This run uses the ASAP7 PDK with modified .lib files. The gates' delay, capacitance and power values were changed, so the results differ from those of the original ASAP7. The other PDK files (.lef, .gds, wire RC) are unchanged.

[src/rtl/cpu_sequencer.sv]
// Multi-cycle control sequencer for a small 8-bit CPU: fetches vectors, opcodes and operands,
// then drives PC, ALU and register-write controls for a subset of 6502-style instructions.
module cpu_sequencer #(
    parameter logic [15:0] RESET_VEC = 16'hFFFC
) (
    input  logic        i_clk,
    input  logic        i_rst_n,
    input  logic [7:0]  i_data,
    input  logic        i_mem_rdy,
    input  logic        i_carry,
    output logic        o_mem_rd,
    output logic [1:0]  o_addr_src,
    output logic        o_sync,
    output logic        o_pc_inc,
    output logic        o_pc_load_en,
    output logic [15:0] o_pc_load_addr,
    output logic [2:0]  o_alu_op_sel,
    output logic [1:0]  o_alu_src_a,
    output logic [1:0]  o_alu_src_b,
    output logic        o_alu_sub,
    output logic        o_alu_dec,
    output logic        o_alu_cin,
    output logic        o_wr_a,
    output logic        o_wr_x,
    output logic        o_wr_y,
    output logic        o_flags_we,
    output logic [7:0]  o_ir,
    output logic [7:0]  o_operand,
    output logic        o_halt
);

    typedef enum logic [2:0] {
        ST_VEC_LO  = 3'd0,
        ST_VEC_HI  = 3'd1,
        ST_FETCH   = 3'd2,
        ST_OPER    = 3'd3,
        ST_OPER_HI = 3'd4,
        ST_EXEC    = 3'd5,
        ST_HALT    = 3'd6
    } state_t;

    state_t      state_q, state_d;
    logic [7:0]  ir_q, ir_d;
    logic [7:0]  operand_q, operand_d;
    logic [7:0]  vec_lo_q, vec_lo_d;
    logic        rd_req_s, rd_done_s;

    logic        mem_rd_s, sync_s, pc_inc_s, load_en_s, halt_s;
    logic [1:0]  addr_src_s;
    logic [15:0] load_addr_s;
    logic [2:0]  op_sel_s;
    logic [1:0]  src_a_s, src_b_s;
    logic        sub_s, dec_s, cin_s;
    logic        wr_a_s, wr_x_s, wr_y_s, flags_we_s;

    // Opcode classes: operand-carrying instructions, implied instructions, everything else halts.
    function automatic state_t fetch_target(input logic [7:0] op);
        state_t nxt;
        case (op)
            8'hA9, 8'hA2, 8'hA0, 8'h69, 8'hE9,
            8'h29, 8'h09, 8'h49, 8'h4C:          nxt = ST_OPER;
            8'hAA, 8'hA8, 8'hE8, 8'hCA, 8'hEA:   nxt = ST_EXEC;
            default:                             nxt = ST_HALT;
        endcase
        return nxt;
    endfunction

    assign rd_req_s  = (state_q != ST_EXEC) && (state_q != ST_HALT);
    assign rd_done_s = rd_req_s & i_mem_rdy;

    // Next-state and latch logic; nothing moves until a pending read completes.
    always_comb begin
        state_d   = state_q;
        ir_d      = ir_q;
        operand_d = operand_q;
        vec_lo_d  = vec_lo_q;
        case (state_q)
            ST_VEC_LO: begin
                if (rd_done_s) begin
                    vec_lo_d = i_data;
                    state_d  = ST_VEC_HI;
                end else begin
                    state_d  = state_q;
                end
            end
            ST_VEC_HI: begin
                if (rd_done_s) state_d = ST_FETCH;
                else           state_d = state_q;
            end
            ST_FETCH: begin
                if (rd_done_s) begin
                    ir_d    = i_data;
                    state_d = fetch_target(i_data);
                end else begin
                    state_d = state_q;
                end
            end
            ST_OPER: begin
                if (rd_done_s) begin
                    operand_d = i_data;
                    state_d   = (ir_q == 8'h4C) ? ST_OPER_HI : ST_EXEC;
                end else begin
                    state_d   = state_q;
                end
            end
            ST_OPER_HI: begin
                if (rd_done_s) state_d = ST_FETCH;
                else           state_d = state_q;
            end
            ST_EXEC: state_d = ST_FETCH;
            ST_HALT: state_d = ST_HALT;
            default: state_d = ST_VEC_LO;
        endcase
    end

    // Sequencer state and latched bytes, with synchronous reset that may abort any instruction.
    always_ff @(posedge i_clk) begin
        if (!i_rst_n) begin
            state_q   <= ST_VEC_LO;
            ir_q      <= 8'h00;
            operand_q <= 8'h00;
            vec_lo_q  <= 8'h00;
        end else begin
            state_q   <= state_d;
            ir_q      <= ir_d;
            operand_q <= operand_d;
            vec_lo_q  <= vec_lo_d;
        end
    end

    // Per-state control decode; PC strobes fire only in the cycle a read completes.
    always_comb begin
        mem_rd_s    = 1'b0;
        addr_src_s  = 2'd0;
        sync_s      = 1'b0;
        pc_inc_s    = 1'b0;
        load_en_s   = 1'b0;
        load_addr_s = RESET_VEC;
        op_sel_s    = 3'd0;
        src_a_s     = 2'd0;
        src_b_s     = 2'd0;
        sub_s       = 1'b0;
        dec_s       = 1'b0;
        cin_s       = 1'b0;
        wr_a_s      = 1'b0;
        wr_x_s      = 1'b0;
        wr_y_s      = 1'b0;
        flags_we_s  = 1'b0;
        halt_s      = 1'b0;
        case (state_q)
            ST_VEC_LO: begin
                mem_rd_s   = 1'b1;
                addr_src_s = 2'd1;
            end
            ST_VEC_HI: begin
                mem_rd_s   = 1'b1;
                addr_src_s = 2'd2;
                load_en_s  = rd_done_s;
                if (rd_done_s) load_addr_s = {i_data, vec_lo_q};
                else           load_addr_s = RESET_VEC;
            end
            ST_FETCH: begin
                mem_rd_s = 1'b1;
                sync_s   = 1'b1;
                pc_inc_s = rd_done_s;
            end
            ST_OPER: begin
                mem_rd_s = 1'b1;
                pc_inc_s = rd_done_s;
            end
            ST_OPER_HI: begin
                mem_rd_s  = 1'b1;
                load_en_s = rd_done_s;
                if (rd_done_s) load_addr_s = {i_data, operand_q};
                else           load_addr_s = RESET_VEC;
            end
            ST_EXEC: begin
                case (ir_q)
                    8'hA9: begin op_sel_s = 3'd4; wr_a_s = 1'b1; flags_we_s = 1'b1; end
                    8'hA2: begin op_sel_s = 3'd4; wr_x_s = 1'b1; flags_we_s = 1'b1; end
                    8'hA0: begin op_sel_s = 3'd4; wr_y_s = 1'b1; flags_we_s = 1'b1; end
                    8'h69: begin cin_s = i_carry; wr_a_s = 1'b1; flags_we_s = 1'b1; end
                    8'hE9: begin cin_s = i_carry; sub_s = 1'b1; wr_a_s = 1'b1; flags_we_s = 1'b1; end
                    8'h29: begin op_sel_s = 3'd1; wr_a_s = 1'b1; flags_we_s = 1'b1; end
                    8'h09: begin op_sel_s = 3'd2; wr_a_s = 1'b1; flags_we_s = 1'b1; end
                    8'h49: begin op_sel_s = 3'd3; wr_a_s = 1'b1; flags_we_s = 1'b1; end
                    8'hAA: begin op_sel_s = 3'd4; src_b_s = 2'd2; wr_x_s = 1'b1; flags_we_s = 1'b1; end
                    8'hA8: begin op_sel_s = 3'd4; src_b_s = 2'd2; wr_y_s = 1'b1; flags_we_s = 1'b1; end
                    8'hE8: begin src_a_s = 2'd1; src_b_s = 2'd1; cin_s = 1'b1; wr_x_s = 1'b1; flags_we_s = 1'b1; end
                    8'hCA: begin src_a_s = 2'd1; src_b_s = 2'd1; dec_s = 1'b1; wr_x_s = 1'b1; flags_we_s = 1'b1; end
                    default: flags_we_s = 1'b0;
                endcase
            end
            ST_HALT: halt_s = 1'b1;
            default: halt_s = 1'b0;
        endcase
    end

    // Bus requests, PC strobes, write strobes and halt are suppressed while reset is held.
    assign o_mem_rd       = i_rst_n & mem_rd_s;
    assign o_pc_inc       = i_rst_n & pc_inc_s;
    assign o_pc_load_en   = i_rst_n & load_en_s;
    assign o_wr_a         = i_rst_n & wr_a_s;
    assign o_wr_x         = i_rst_n & wr_x_s;
    assign o_wr_y         = i_rst_n & wr_y_s;
    assign o_flags_we     = i_rst_n & flags_we_s;
    assign o_halt         = i_rst_n & halt_s;
    assign o_addr_src     = addr_src_s;
    assign o_sync         = sync_s;
    assign o_pc_load_addr = load_addr_s;
    assign o_alu_op_sel   = op_sel_s;
    assign o_alu_src_a    = src_a_s;
    assign o_alu_src_b    = src_b_s;
    assign o_alu_sub      = sub_s;
    assign o_alu_dec      = dec_s;
    assign o_alu_cin      = cin_s;
    assign o_ir           = ir_q;
    assign o_operand      = operand_q;

endmodule

[config.mk]
export PLATFORM = asap7
export DESIGN_NAME = cpu_sequencer
export DESIGN_NICKNAME = d
export VERILOG_FILES = /design/src/rtl/cpu_sequencer.sv
export SDC_FILE = /design/constraint.sdc
export NUM_CORES = 1
export LEC_CHECK = 0
export ABC_AREA = 1
export BUFFER_PORTS_ARGS = -buffer_cell BUFx2_ASAP7_75t_R
export CAP_MARGIN = 30
export CELL_PAD_IN_SITES_DETAIL_PLACEMENT = 1
export CELL_PAD_IN_SITES_GLOBAL_PLACEMENT = 1
export CORE_MARGIN = 1
export CORE_UTILIZATION = 37
export CORNER = TC
export CTS_CLUSTER_SIZE = 10
export DETAILED_ROUTE_END_ITERATION = 8
export PLACE_DENSITY_LB_ADDON = 0.1
export SLEW_MARGIN = 0
export SYNTH_ARGS = -nofsm -noshare
export SYNTH_HDL_FRONTEND = slang
export SYNTH_SLANG_ARGS = --single-unit
export TC_NLDM_LIB_FILES = /design/modified/asap7sc7p5t_AO_RVT_TT_nldm_211120.lib /design/modified/asap7sc7p5t_INVBUF_RVT_TT_nldm_220122.lib /design/modified/asap7sc7p5t_OA_RVT_TT_nldm_211120.lib /design/modified/asap7sc7p5t_SIMPLE_RVT_TT_nldm_211120.lib /design/modified/asap7sc7p5t_SEQ_RVT_TT_nldm_220123.lib
[constraint.sdc]
# times in ps, capacitances in fF
create_clock -name i_clk -period 255 [get_ports i_clk]
set_clock_uncertainty 10 [all_clocks]
set_input_delay 12.75 -clock i_clk [delete_from_list [all_inputs] [get_ports i_clk]]
set_output_delay 12.75 -clock i_clk [all_outputs]
set_load 0.5 [all_outputs]
[asap7_excerpts/config.mk]
# Excerpt of asap7/config.mk
# The design's config.mk overrides what is set with ?=.
export DONT_USE_CELLS          = *x1p*_ASAP7* *xp*_ASAP7*
export DONT_USE_CELLS          += SDF* ICG*
export MIN_ROUTING_LAYER       ?= M2
export MIN_CLK_ROUTING_LAYER   ?= M4
export MAX_ROUTING_LAYER       ?= M7
[asap7_excerpts/tech.lef]
# Excerpt of asap7/lef/asap7_tech_1x_201209.lef
LAYER M2
  TYPE ROUTING ;
  DIRECTION HORIZONTAL ;
  WIDTH 0.018 ;
  PITCH 0.045 0.036 ;
END M2
LAYER M3
  TYPE ROUTING ;
  DIRECTION VERTICAL ;
  PITCH 0.036 ;
  WIDTH 0.018 ;
END M3
LAYER M4
  TYPE ROUTING ;
  DIRECTION HORIZONTAL ;
  PITCH 0.048 ;
  WIDTH 0.024 ;
END M4
LAYER M5
  TYPE ROUTING ;
  DIRECTION VERTICAL ;
  PITCH 0.048 ;
  WIDTH 0.024 ;
END M5
LAYER M6
  TYPE ROUTING ;
  DIRECTION HORIZONTAL ;
  PITCH 0.064 ;
  WIDTH 0.032 ;
END M6
LAYER M7
  TYPE ROUTING ;
  DIRECTION VERTICAL ;
  PITCH 0.064 ;
  WIDTH 0.032 ;
  TYPE ROUTING ;
  DIRECTION VERTICAL ;
END M7
# Excerpt of asap7/lef/asap7sc7p5t_28_R_1x_220121a.lef
SITE asap7sc7p5t
  CLASS CORE ;
  SIZE 0.054 BY 0.270 ;
END asap7sc7p5t
[asap7_excerpts/setRC.tcl]
# Excerpt of asap7/setRC.tcl
# kohm/um and fF/um, for estimates until the routed wires are extracted.
set_layer_rc -layer M2 -resistance 4.62311E-02 -capacitance 1.84542E-01
set_layer_rc -layer M3 -resistance 3.63251E-02 -capacitance 1.53955E-01
set_layer_rc -layer M4 -resistance 2.03083E-02 -capacitance 1.89434E-01
set_layer_rc -layer M5 -resistance 1.93005E-02 -capacitance 1.71593E-01
set_layer_rc -layer M6 -resistance 1.18619E-02 -capacitance 1.76146E-01
set_layer_rc -layer M7 -resistance 1.25311E-02 -capacitance 1.47030E-01
set_wire_rc -signal -resistance 3.23151E-02 -capacitance 1.73323E-01
set_wire_rc -clock -resistance 5.13971E-02 -capacitance 1.44549E-01
[asap7_excerpts/modified/cells.lib]
/* modified .lib (not the original values) */
/* An excerpt, not the whole library; the values are the modified ones that the flow read. It holds,
   for a selection of cell families, the type with the most total area after synthesis. Some cells
   of the worst setup path after layout are included. Some of that path's arcs have their delay
   table, with only the index points near the path's slews and loads. Where several tables fit an
   arc's edges, the slowest sets its delay; tables that set no delay on this path are left out.
   Further tables are examples, with their first few index points only. All files have the units and
   conditions of the first. Everything else is left out. */
/* /design/modified/asap7sc7p5t_AO_RVT_TT_nldm_211120.lib (modified) */
library (asap7sc7p5t_AO_RVT_TT_nldm_211120) {
  delay_model : table_lookup;
  capacitive_load_unit (1,ff);
  leakage_power_unit : "1pW";
  time_unit : "1ps";
  voltage_unit : "1V";
  nom_voltage : 0.7;
  lu_table_template (delay_template_7x7_x1) {
    variable_1 : input_net_transition;
    variable_2 : total_output_net_capacitance;
  }
  cell (AO21x2_ASAP7_75t_R) {
    area : 0.10206;
    pin (Y) {
      direction : output;
      function : "(A1 * A2) + (B)";
      timing () {
        related_pin : "B";
        timing_sense : positive_unate;
        timing_type : combinational;
        when : "(!A1 * A2)";
        cell_fall (delay_template_7x7_x1) {
          index_1 ("10, 20");
          index_2 ("1.44, 2.88");
          values ( \
            "25.5643, 28.9079", \
            "28.0218, 31.3884" \
          );
        }
      }
    }
    pin (A1) {
      direction : input;
      capacitance : 0.717677;
    }
    pin (A2) {
      direction : input;
      capacitance : 0.737622;
    }
    pin (B) {
      direction : input;
      capacitance : 0.738455;
    }
  }
  cell (AOI21x1_ASAP7_75t_R) {
    area : 0.11664;
    leakage_power () {
      value : 66.0187;
    }
    pin (Y) {
      direction : output;
      function : "(!A1 * !B) + (!A2 * !B)";
    }
    pin (A1) {
      direction : input;
      capacitance : 1.43515;
    }
    pin (A2) {
      direction : input;
      capacitance : 1.24264;
    }
    pin (B) {
      direction : input;
      capacitance : 1.46334;
    }
  }
}
/* /design/modified/asap7sc7p5t_INVBUF_RVT_TT_nldm_220122.lib (modified) */
library (asap7sc7p5t_INVBUF_RVT_TT_nldm_211120) {
  lu_table_template (delay_template_7x7_x1) {
    variable_1 : input_net_transition;
    variable_2 : total_output_net_capacitance;
  }
  cell (BUFx12f_ASAP7_75t_R) {
    area : 0.26244;
    leakage_power () {
      value : 548.425;
    }
    pin (Y) {
      direction : output;
      function : "A";
    }
    pin (A) {
      direction : input;
      capacitance : 2.57717;
    }
  }
  cell (BUFx3_ASAP7_75t_R) {
    area : 0.08748;
    pin (Y) {
      direction : output;
      function : "A";
      timing () {
        related_pin : "A";
        timing_sense : positive_unate;
        timing_type : combinational;
        cell_fall (delay_template_7x7_x1) {
          index_1 ("5, 10, 20");
          index_2 ("1.44, 2.88");
          values ( \
            "13.478, 15.282", \
            "14.8496, 16.6588", \
            "17.8382, 19.6315" \
          );
        }
      }
    }
    pin (A) {
      direction : input;
      capacitance : 0.692549;
    }
  }
  cell (INVx1_ASAP7_75t_R) {
    area : 0.04374;
    leakage_power () {
      value : 27.6258;
    }
    pin (Y) {
      direction : output;
      function : "!A";
    }
    pin (A) {
      direction : input;
      capacitance : 0.793508;
    }
  }
  cell (INVx6_ASAP7_75t_R) {
    area : 0.11664;
    pin (Y) {
      direction : output;
      function : "!A";
      timing () {
        related_pin : "A";
        timing_sense : negative_unate;
        timing_type : combinational;
        cell_rise (delay_template_7x7_x1) {
          index_1 ("10, 20");
          index_2 ("5.76, 11.52");
          values ( \
            "9.53525, 13.4342", \
            "12.6904, 17.1762" \
          );
        }
      }
    }
    pin (A) {
      direction : input;
      capacitance : 4.45752;
    }
  }
}
/* /design/modified/asap7sc7p5t_OA_RVT_TT_nldm_211120.lib (modified) */
library (asap7sc7p5t_OA_RVT_TT_nldm_211120) {
  lu_table_template (delay_template_7x7_x1) {
    variable_1 : input_net_transition;
    variable_2 : total_output_net_capacitance;
  }
  power_lut_template (power_template_7x7_x1) {
    variable_1 : input_transition_time;
    variable_2 : total_output_net_capacitance;
  }
  cell (OA211x2_ASAP7_75t_R) {
    area : 0.11664;
    leakage_power () {
      value : 83.9764;
    }
    pin (Y) {
      direction : output;
      function : "(A1 * B * C) + (A2 * B * C)";
      timing () {
        related_pin : "A1";
        timing_sense : positive_unate;
        timing_type : combinational;
        cell_rise (delay_template_7x7_x1) {
          index_1 ("5, 10, 20");
          index_2 ("1.44, 2.88");
          values ( \
            "32.0405, 37.1396", \
            "33.7566, 38.8621", \
            "37.5262, 42.6132" \
          );
        }
      }
      internal_power () {
        related_pin : "C";
        when : "(!A1 * A2 * B)";
        rise_power (power_template_7x7_x1) {
          index_1 ("5, 10, 20");
          index_2 ("1.44, 2.88, 5.76");
          values ( \
            "0.239011, 0.246862, 0.256892", \
            "0.236507, 0.244535, 0.255255", \
            "0.234724, 0.242136, 0.252212" \
          );
        }
      }
    }
    pin (A1) {
      direction : input;
      capacitance : 0.668686;
    }
    pin (A2) {
      direction : input;
      capacitance : 0.708164;
    }
    pin (B) {
      direction : input;
      capacitance : 0.539522;
    }
    pin (C) {
      direction : input;
      capacitance : 0.554102;
    }
  }
}
/* /design/modified/asap7sc7p5t_SIMPLE_RVT_TT_nldm_211120.lib (modified) */
library (asap7sc7p5t_SIMPLE_RVT_TT_nldm_211120) {
  lu_table_template (delay_template_7x7_x1) {
    variable_1 : input_net_transition;
    variable_2 : total_output_net_capacitance;
  }
  power_lut_template (power_template_7x7_x1) {
    variable_1 : input_transition_time;
    variable_2 : total_output_net_capacitance;
  }
  cell (AND2x2_ASAP7_75t_R) {
    area : 0.08748;
    leakage_power () {
      value : 113.837;
    }
    pin (Y) {
      direction : output;
      function : "(A * B)";
    }
    pin (A) {
      direction : input;
      capacitance : 0.45916;
    }
    pin (B) {
      direction : input;
      capacitance : 0.500006;
    }
  }
  cell (AND3x1_ASAP7_75t_R) {
    area : 0.08748;
    pin (Y) {
      direction : output;
      function : "(A * B * C)";
      timing () {
        related_pin : "B";
        timing_sense : positive_unate;
        timing_type : combinational;
        cell_rise (delay_template_7x7_x1) {
          index_1 ("5, 10, 20, 40");
          index_2 ("0.72, 1.44, 2.88, 5.76");
          values ( \
            "22.7277, 26.439, 32.8417, 44.5322", \
            "23.8591, 27.5608, 33.9489, 45.6573", \
            "26.0983, 29.7788, 36.1579, 47.8543", \
            "29.9532, 33.7599, 40.2362, 52.0029" \
          );
        }
      }
    }
    pin (A) {
      direction : input;
      capacitance : 0.560267;
    }
    pin (B) {
      direction : input;
      capacitance : 0.525364;
    }
    pin (C) {
      direction : input;
      capacitance : 0.524675;
    }
  }
  cell (NAND2x1_ASAP7_75t_R) {
    area : 0.08748;
    leakage_power () {
      value : 43.793;
    }
    pin (Y) {
      direction : output;
      function : "(!A) + (!B)";
      timing () {
        related_pin : "A";
        timing_sense : negative_unate;
        timing_type : combinational;
        cell_rise (delay_template_7x7_x1) {
          index_1 ("5, 10");
          index_2 ("0.72, 1.44");
          values ( \
            "9.13185, 11.7403", \
            "10.6414, 13.3355" \
          );
        }
      }
      internal_power () {
        related_pin : "B";
        rise_power (power_template_7x7_x1) {
          index_1 ("5, 10, 20");
          index_2 ("0.72, 1.44");
          values ( \
            "0.160933, 0.167335", \
            "0.154602, 0.159617", \
            "0.148338, 0.152155" \
          );
        }
      }
    }
    pin (A) {
      direction : input;
      capacitance : 1.04959;
    }
    pin (B) {
      direction : input;
      capacitance : 1.04975;
    }
  }
  cell (NOR2x1_ASAP7_75t_R) {
    area : 0.08748;
    leakage_power () {
      value : 68.1121;
    }
    pin (Y) {
      direction : output;
      function : "(!A * !B)";
      timing () {
        related_pin : "A";
        timing_sense : negative_unate;
        timing_type : combinational;
        cell_rise (delay_template_7x7_x1) {
          index_1 ("5, 10, 20");
          index_2 ("0.72, 1.44");
          values ( \
            "9.59102, 12.4904", \
            "11.1448, 14.0671", \
            "13.6119, 16.8636" \
          );
        }
      }
    }
    pin (A) {
      direction : input;
      capacitance : 1.36185;
    }
    pin (B) {
      direction : input;
      capacitance : 1.38336;
    }
  }
  cell (OR3x1_ASAP7_75t_R) {
    area : 0.08748;
    leakage_power () {
      value : 38.5267;
    }
    pin (Y) {
      direction : output;
      function : "(A) + (B) + (C)";
      timing () {
        related_pin : "A";
        timing_sense : positive_unate;
        timing_type : combinational;
        cell_rise (delay_template_7x7_x1) {
          index_1 ("10, 20");
          index_2 ("0.72, 1.44, 2.88");
          values ( \
            "10.9357, 13.1655, 17.4177", \
            "13.0344, 15.2696, 19.5265" \
          );
        }
      }
    }
    pin (A) {
      direction : input;
      capacitance : 0.763047;
    }
    pin (B) {
      direction : input;
      capacitance : 0.71345;
    }
    pin (C) {
      direction : input;
      capacitance : 0.713819;
    }
  }
  cell (TIELOx1_ASAP7_75t_R) {
    area : 0.04374;
    leakage_power () {
      value : 0.943686;
    }
    pin (L) {
      direction : output;
      function : "0";
    }
  }
}
/* /design/modified/asap7sc7p5t_SEQ_RVT_TT_nldm_220123.lib (modified) */
library (asap7sc7p5t_SEQ_RVT_TT_nldm_220123) {
  lu_table_template (delay_template_7x7) {
    variable_1 : input_net_transition;
    variable_2 : total_output_net_capacitance;
  }
  power_lut_template (passive_power_template_7x1) {
    variable_1 : input_transition_time;
  }
  cell (DFFHQNx1_ASAP7_75t_R) {
    area : 0.2916;
    leakage_power () {
      value : 101.084;
    }
    pin (QN) {
      direction : output;
      function : "IQN";
    }
    pin (CLK) {
      direction : input;
      capacitance : 0.455747;
      internal_power () {
        when : "(!D * !QN)";
        fall_power (passive_power_template_7x1) {
          index_1 ("5, 10");
          values ( \
            "0.550884, 0.547589" \
          );
        }
      }
    }
    pin (D) {
      direction : input;
      capacitance : 0.536469;
    }
    ff (IQN,IQNN) {
      clocked_on : "CLK";
      next_state : "!D";
    }
  }
  cell (DFFHQNx2_ASAP7_75t_R) {
    area : 0.30618;
    pin (QN) {
      direction : output;
      function : "IQN";
      timing () {
        related_pin : "CLK";
        timing_sense : non_unate;
        timing_type : rising_edge;
        cell_fall (delay_template_7x7) {
          index_1 ("20, 40, 80");
          index_2 ("1.44, 2.88");
          values ( \
            "76.905, 84.3842", \
            "83.9303, 91.4011", \
            "93.6147, 101.092" \
          );
        }
      }
    }
    pin (CLK) {
      direction : input;
      capacitance : 0.455865;
    }
    pin (D) {
      direction : input;
      capacitance : 0.536668;
    }
    ff (IQN,IQNN) {
      clocked_on : "CLK";
      next_state : "!D";
    }
  }
}
Results with the modified .lib:
Cells and area after synthesis, for the excerpt's cell types
{"lib_cell": "DFFHQNx1", "n": 27, "total_area_um2": 7.873}
{"lib_cell": "NAND2x1", "n": 64, "total_area_um2": 5.599}
{"lib_cell": "OA211x2", "n": 24, "total_area_um2": 2.799}
{"lib_cell": "AOI21x1", "n": 17, "total_area_um2": 1.983}
{"lib_cell": "OR3x1", "n": 20, "total_area_um2": 1.750}
{"lib_cell": "INVx1", "n": 35, "total_area_um2": 1.531}
{"lib_cell": "BUFx12f", "n": 5, "total_area_um2": 1.312}
{"lib_cell": "NOR2x1", "n": 10, "total_area_um2": 0.875}
{"lib_cell": "AO21x2", "n": 6, "total_area_um2": 0.612}
{"lib_cell": "AND2x2", "n": 5, "total_area_um2": 0.437}
{"lib_cell": "AND3x1", "n": 5, "total_area_um2": 0.437}
{"lib_cell": "BUFx3", "n": 3, "total_area_um2": 0.262}
{"lib_cell": "TIELOx1", "n": 1, "total_area_um2": 0.044}
{"lib_cell": "other types (17)", "n": 55, "total_area_um2": 5.876}
{"lib_cell": "all cells", "n": 277, "total_area_um2": 31.391}

Slew, load and delay along the final worst setup path
Loads are pin plus wire capacitance. Wire resistance can move a delay away from a plain table lookup.
{"block": "layout_launch", "kind": "flip-flop to output port", "launch_clk_at_ps": 42.8}
{"lib_cell": "DFFHQNx2", "pins": "CLK to QN", "edges": "rise to fall", "input_wire_delay_ps": 0.0, "input_slew_ps": 41.0, "load_fF": 1.40, "arc_delay_ps": 83.9, "out_arrival_ps": 126.7}
{"lib_cell": "BUFx6f", "pins": "A to Y", "edges": "fall to fall", "input_wire_delay_ps": 0.1, "input_slew_ps": 28.7, "load_fF": 8.72, "arc_delay_ps": 22.5, "out_arrival_ps": 149.3}
{"lib_cell": "INVx6", "pins": "A to Y", "edges": "fall to rise", "input_wire_delay_ps": 0.5, "input_slew_ps": 12.9, "load_fF": 5.69, "arc_delay_ps": 10.3, "out_arrival_ps": 160.1}
{"lib_cell": "OR3x1", "pins": "A to Y", "edges": "rise to rise", "input_wire_delay_ps": 0.3, "input_slew_ps": 12.1, "load_fF": 1.29, "arc_delay_ps": 13.1, "out_arrival_ps": 173.5}
{"lib_cell": "AND3x1", "pins": "B to Y", "edges": "rise to rise", "input_wire_delay_ps": 0.1, "input_slew_ps": 10.9, "load_fF": 1.75, "arc_delay_ps": 29.1, "out_arrival_ps": 202.6}
{"lib_cell": "BUFx6f", "pins": "A to Y", "edges": "rise to rise", "input_wire_delay_ps": 0.2, "input_slew_ps": 21.6, "load_fF": 10.29, "arc_delay_ps": 19.2, "out_arrival_ps": 222.1}
{"lib_cell": "AOI21x1", "pins": "A2 to Y", "edges": "rise to fall", "input_wire_delay_ps": 3.6, "input_slew_ps": 20.7, "load_fF": 0.92, "arc_delay_ps": 11.2, "out_arrival_ps": 237.0}
{"lib_cell": "AO21x2", "pins": "B to Y", "edges": "fall to fall", "input_wire_delay_ps": 0.1, "input_slew_ps": 18.1, "load_fF": 0.96, "arc_delay_ps": 26.4, "out_arrival_ps": 263.5}
{"lib_cell": "BUFx3", "pins": "A to Y", "edges": "fall to fall", "input_wire_delay_ps": 0.1, "input_slew_ps": 9.4, "load_fF": 0.67, "arc_delay_ps": 13.7, "out_arrival_ps": 277.3}
{"block": "layout_capture", "arrival_ps": 277.3, "t_required_ps": 232.2, "setup_slack_ps": -45.1}

Results with the modified .lib:
==> metrics.txt <==
hold crit path type=in -> reg; RSZ-0062 raised after global routing=yes; clock sinks=27; Die X=11.2 µm; worst r2r src=state_q[0]; Crit path arrival time=277 ps; Layout area overhead=37.3%; antenna cells=0; GR Util M2=17.8%; M2 wire length=335 µm; DRT iter0 DRCs=46; top post-synthesis cells by area=DFFHQNx1 25%, NAND2x1 18%, OA211x2 8.9%; number of core rows=33; Most Crowded Layer GR=M2; Clock transition at path regs=41 ps; violated checks=negative setup slack; fin. max-slew vios=0; Die Ht=11.2 µm; CORE AREA=81.8 µm²; Max-cap violations=0; CTS Buffer Depth=2; Die Area=126 µm²; post-synthesis sequential area ratio=25.1%; Ys Warns=1; crit end category=output port; Mapped Nets=289; DP HPWL=559 µm; first-pass iteration count of the detailed router=3; Mapped Cells=277; M3 GRT Util=15.5%; WL M4=48 µm; routability cong.=0.543; root buffer cell=BUFx2; Fmax=3.33 GHz; CP Launch Type=flip-flop; Pint=0.000210 W; flops & latches, synth=27; Yosys top cell by area=DFFHQNx1; final worst setup slack=-45.1 ps; # IOs=65; post-route ant nets=0; first-pass GRT wire length=1250 µm; initial core utilization=38.4%; routed via count=2713; Cells on Worst Hold Path=2; Max Fanout on Critical Path=8; Final nets=397; min-delay src=i_data[3]; leak pwr=27.8 nW; Setup CP Type=reg -> out; slew margin rel.=79.8%; GRT M4 Usage=2.39%; number of global-route vias before repair=2643; CTS Buf Count=3; netlist area before placement=31.4 µm²; syn_area_per_cell=0.113 µm²; switching portion of total power=36.5%; post-synth top area share=25.1%; worst vdd ir=0.00262 V; R2R depth=9; Final min period=300 ps; Yosys cell types=30; sequential power share=41.5%; PortBufs=63; PwrDens=7670 nW/µm²; largest net degree at the start of global routing=28; Comb power frac=41.7%; total global-route track usage=7.68%; Post-DP Area=36.8 µm²; M3 WL=396 µm; Worst Setup SP=state_q[0]; run status=complete, but fails checks; clock power share=16.8%; Worst-Margin Slew=64.6 ps; worst skew pair latency=43 ps; Post-Layout Inst Area=43.1 µm²; drc violations=0; CTS tree=done; gr ovfl total=0; Worst Path Required=232 ps; layout cell share with drive strength beyond 1=53.9%; fillcell total=630; Hold Fails Final Rpt=0; post-DR wirelength/cell=1.78 µm; H-tree Lvls=1; fin crit share=118%; pre-CTS WS=9.06 ps; detailed-route wire length=802 µm; final setup fails=39; Avg Vias per Cell=6.03; Switch Pwr=0.000121 W
cell families (layout without fill, tap and decap cells):
group / count (synthesis) / after routing / share of synthesized area (%)
DFF: 27 / 27 / 25.1
and+or+nand+nor: 123 / 123 / 36.6
buffers and inverters: 68 / 175 / 17.4
other: 1 / 1 / 0.139
AOI/OAI and AO/OA: 58 / 58 / 20.8
layer usage:
metal  part of all wire, %  vias up
M1                       -     1107
M2                      42     1475
M3                      49       97
M4                     6.0       34
M5                     2.6        0
M6                       0        0
M7                       0        -
synth_stat cells, drive strengths merged:
| master | number |
|---|---|
| AND4 | 2 |
| AND3 | 5 |
| OA211 | 24 |
| AOI211 | 1 |
| AO21 | 13 |
| INV | 45 |
| OR2 | 1 |
| NAND2 | 68 |
| AND2 | 5 |
| OR3 | 22 |
| BUF | 23 |
| NOR2 | 10 |
| AOI21 | 17 |
| NOR3 | 1 |
| AO32 | 2 |
| NAND3 | 4 |
| TIELO | 1 |
| OA21 | 1 |
| DFFHQN | 27 |
| OR4 | 5 |
layout by cell type, fill, tap and decap left out, types with 2 or more instances in the layout:
master and instances:
AND2x2 5, AND3x1 5, AO21x1 7, AO21x2 6, AO32x1 2, AOI21x1 17, BUFx2 49, BUFx3 63
BUFx6f 15, DFFHQNx1 26, INVx1 33, INVx2 7, INVx3 3, INVx6 2, NAND2x1 46, NAND2x2 22
NAND3x1 4, NOR2x1 9, OA211x2 24, OR3x1 19, OR3x2 3, OR4x1 5
power by group through the flow:
stage	clock (W)	combinational, W	sequential (W)
after CTS	0.0000548	0.000129	0.000137
after global routing	0.0000593	0.000144	0.000138
after global placement	0	0.000111	0.000143
final	0.0000555	0.000138	0.000137
after floorplan	0	0.0000874	0.000145
after detailed placement	0	0.000111	0.000143
metrics by stage:
stage / hold WS (ps) / util (%) / instances / power [W] / setup TNS (ps)
3_5_place_dp: 35.2 / 45.0 / 401 / 0.000254 / 0
2_1_floorplan: 27.0 / - / 277 / 0.000232 / -12.5
3_3_place_gp: 34.6 / 45.0 / 401 / 0.000254 / 0
5_1_grt: 1.77 / 52.7 / 450 / 0.000341 / -1446
6_report: 3.36 / 52.7 / 450 / 0.000330 / -1133
4_1_cts: 0.0164 / 50.2 / 439 / 0.000321 / -970
flip-flops by register name, summed over array words and instances (netlist names):
| register | count |
|---|---|
| o_ir | 8 |
| o_operand | 8 |
| vec_lo_q | 8 |
| state_q | 3 |
timing repair:
action | in CTS | in global routing
gates cloned | 1 | 1
setup endpoints to repair | 30 | 41
resized for setup | 41 | 24
hold endpoints to repair | 18 | 6
setup buffers | 26 | 9
pin swaps | 19 | 14
hold buffers | 7 | 2
worst paths after layout:
kind / endpoint / slack (ps)
hold / removal: o_operand[3] / 3
setup reg to reg: o_operand[5] / -23
setup / recovery: o_pc_load_addr[6] / -45
hold reg to reg: state_q[1] / 90
critical path, cell delays in order, from the launching register on:
cell and delay (ps):
DFFHQNx2 84, BUFx6f 23, INVx6 10, OR3x1 13
AND3x1 29, BUFx6f 19, AOI21x1 11, AO21x2 26
BUFx3 14
layout make-up:
cell class	instances	area, µm²	area share, %
Tie cell	1	0.0437	0.101
Inverter	45	2.38	5.51
Tap cell	66	1.92	4.47
Clock inverter	1	0.0729	0.169
Multi-Input combinational cell	181	19.1	44.4
Clock buffer	3	0.219	0.507
Sequential cell	27	7.89	18.3
Timing Repair Buffer	126	11.4	26.5
No activity file was read; power rests on OpenSTA's default activity.
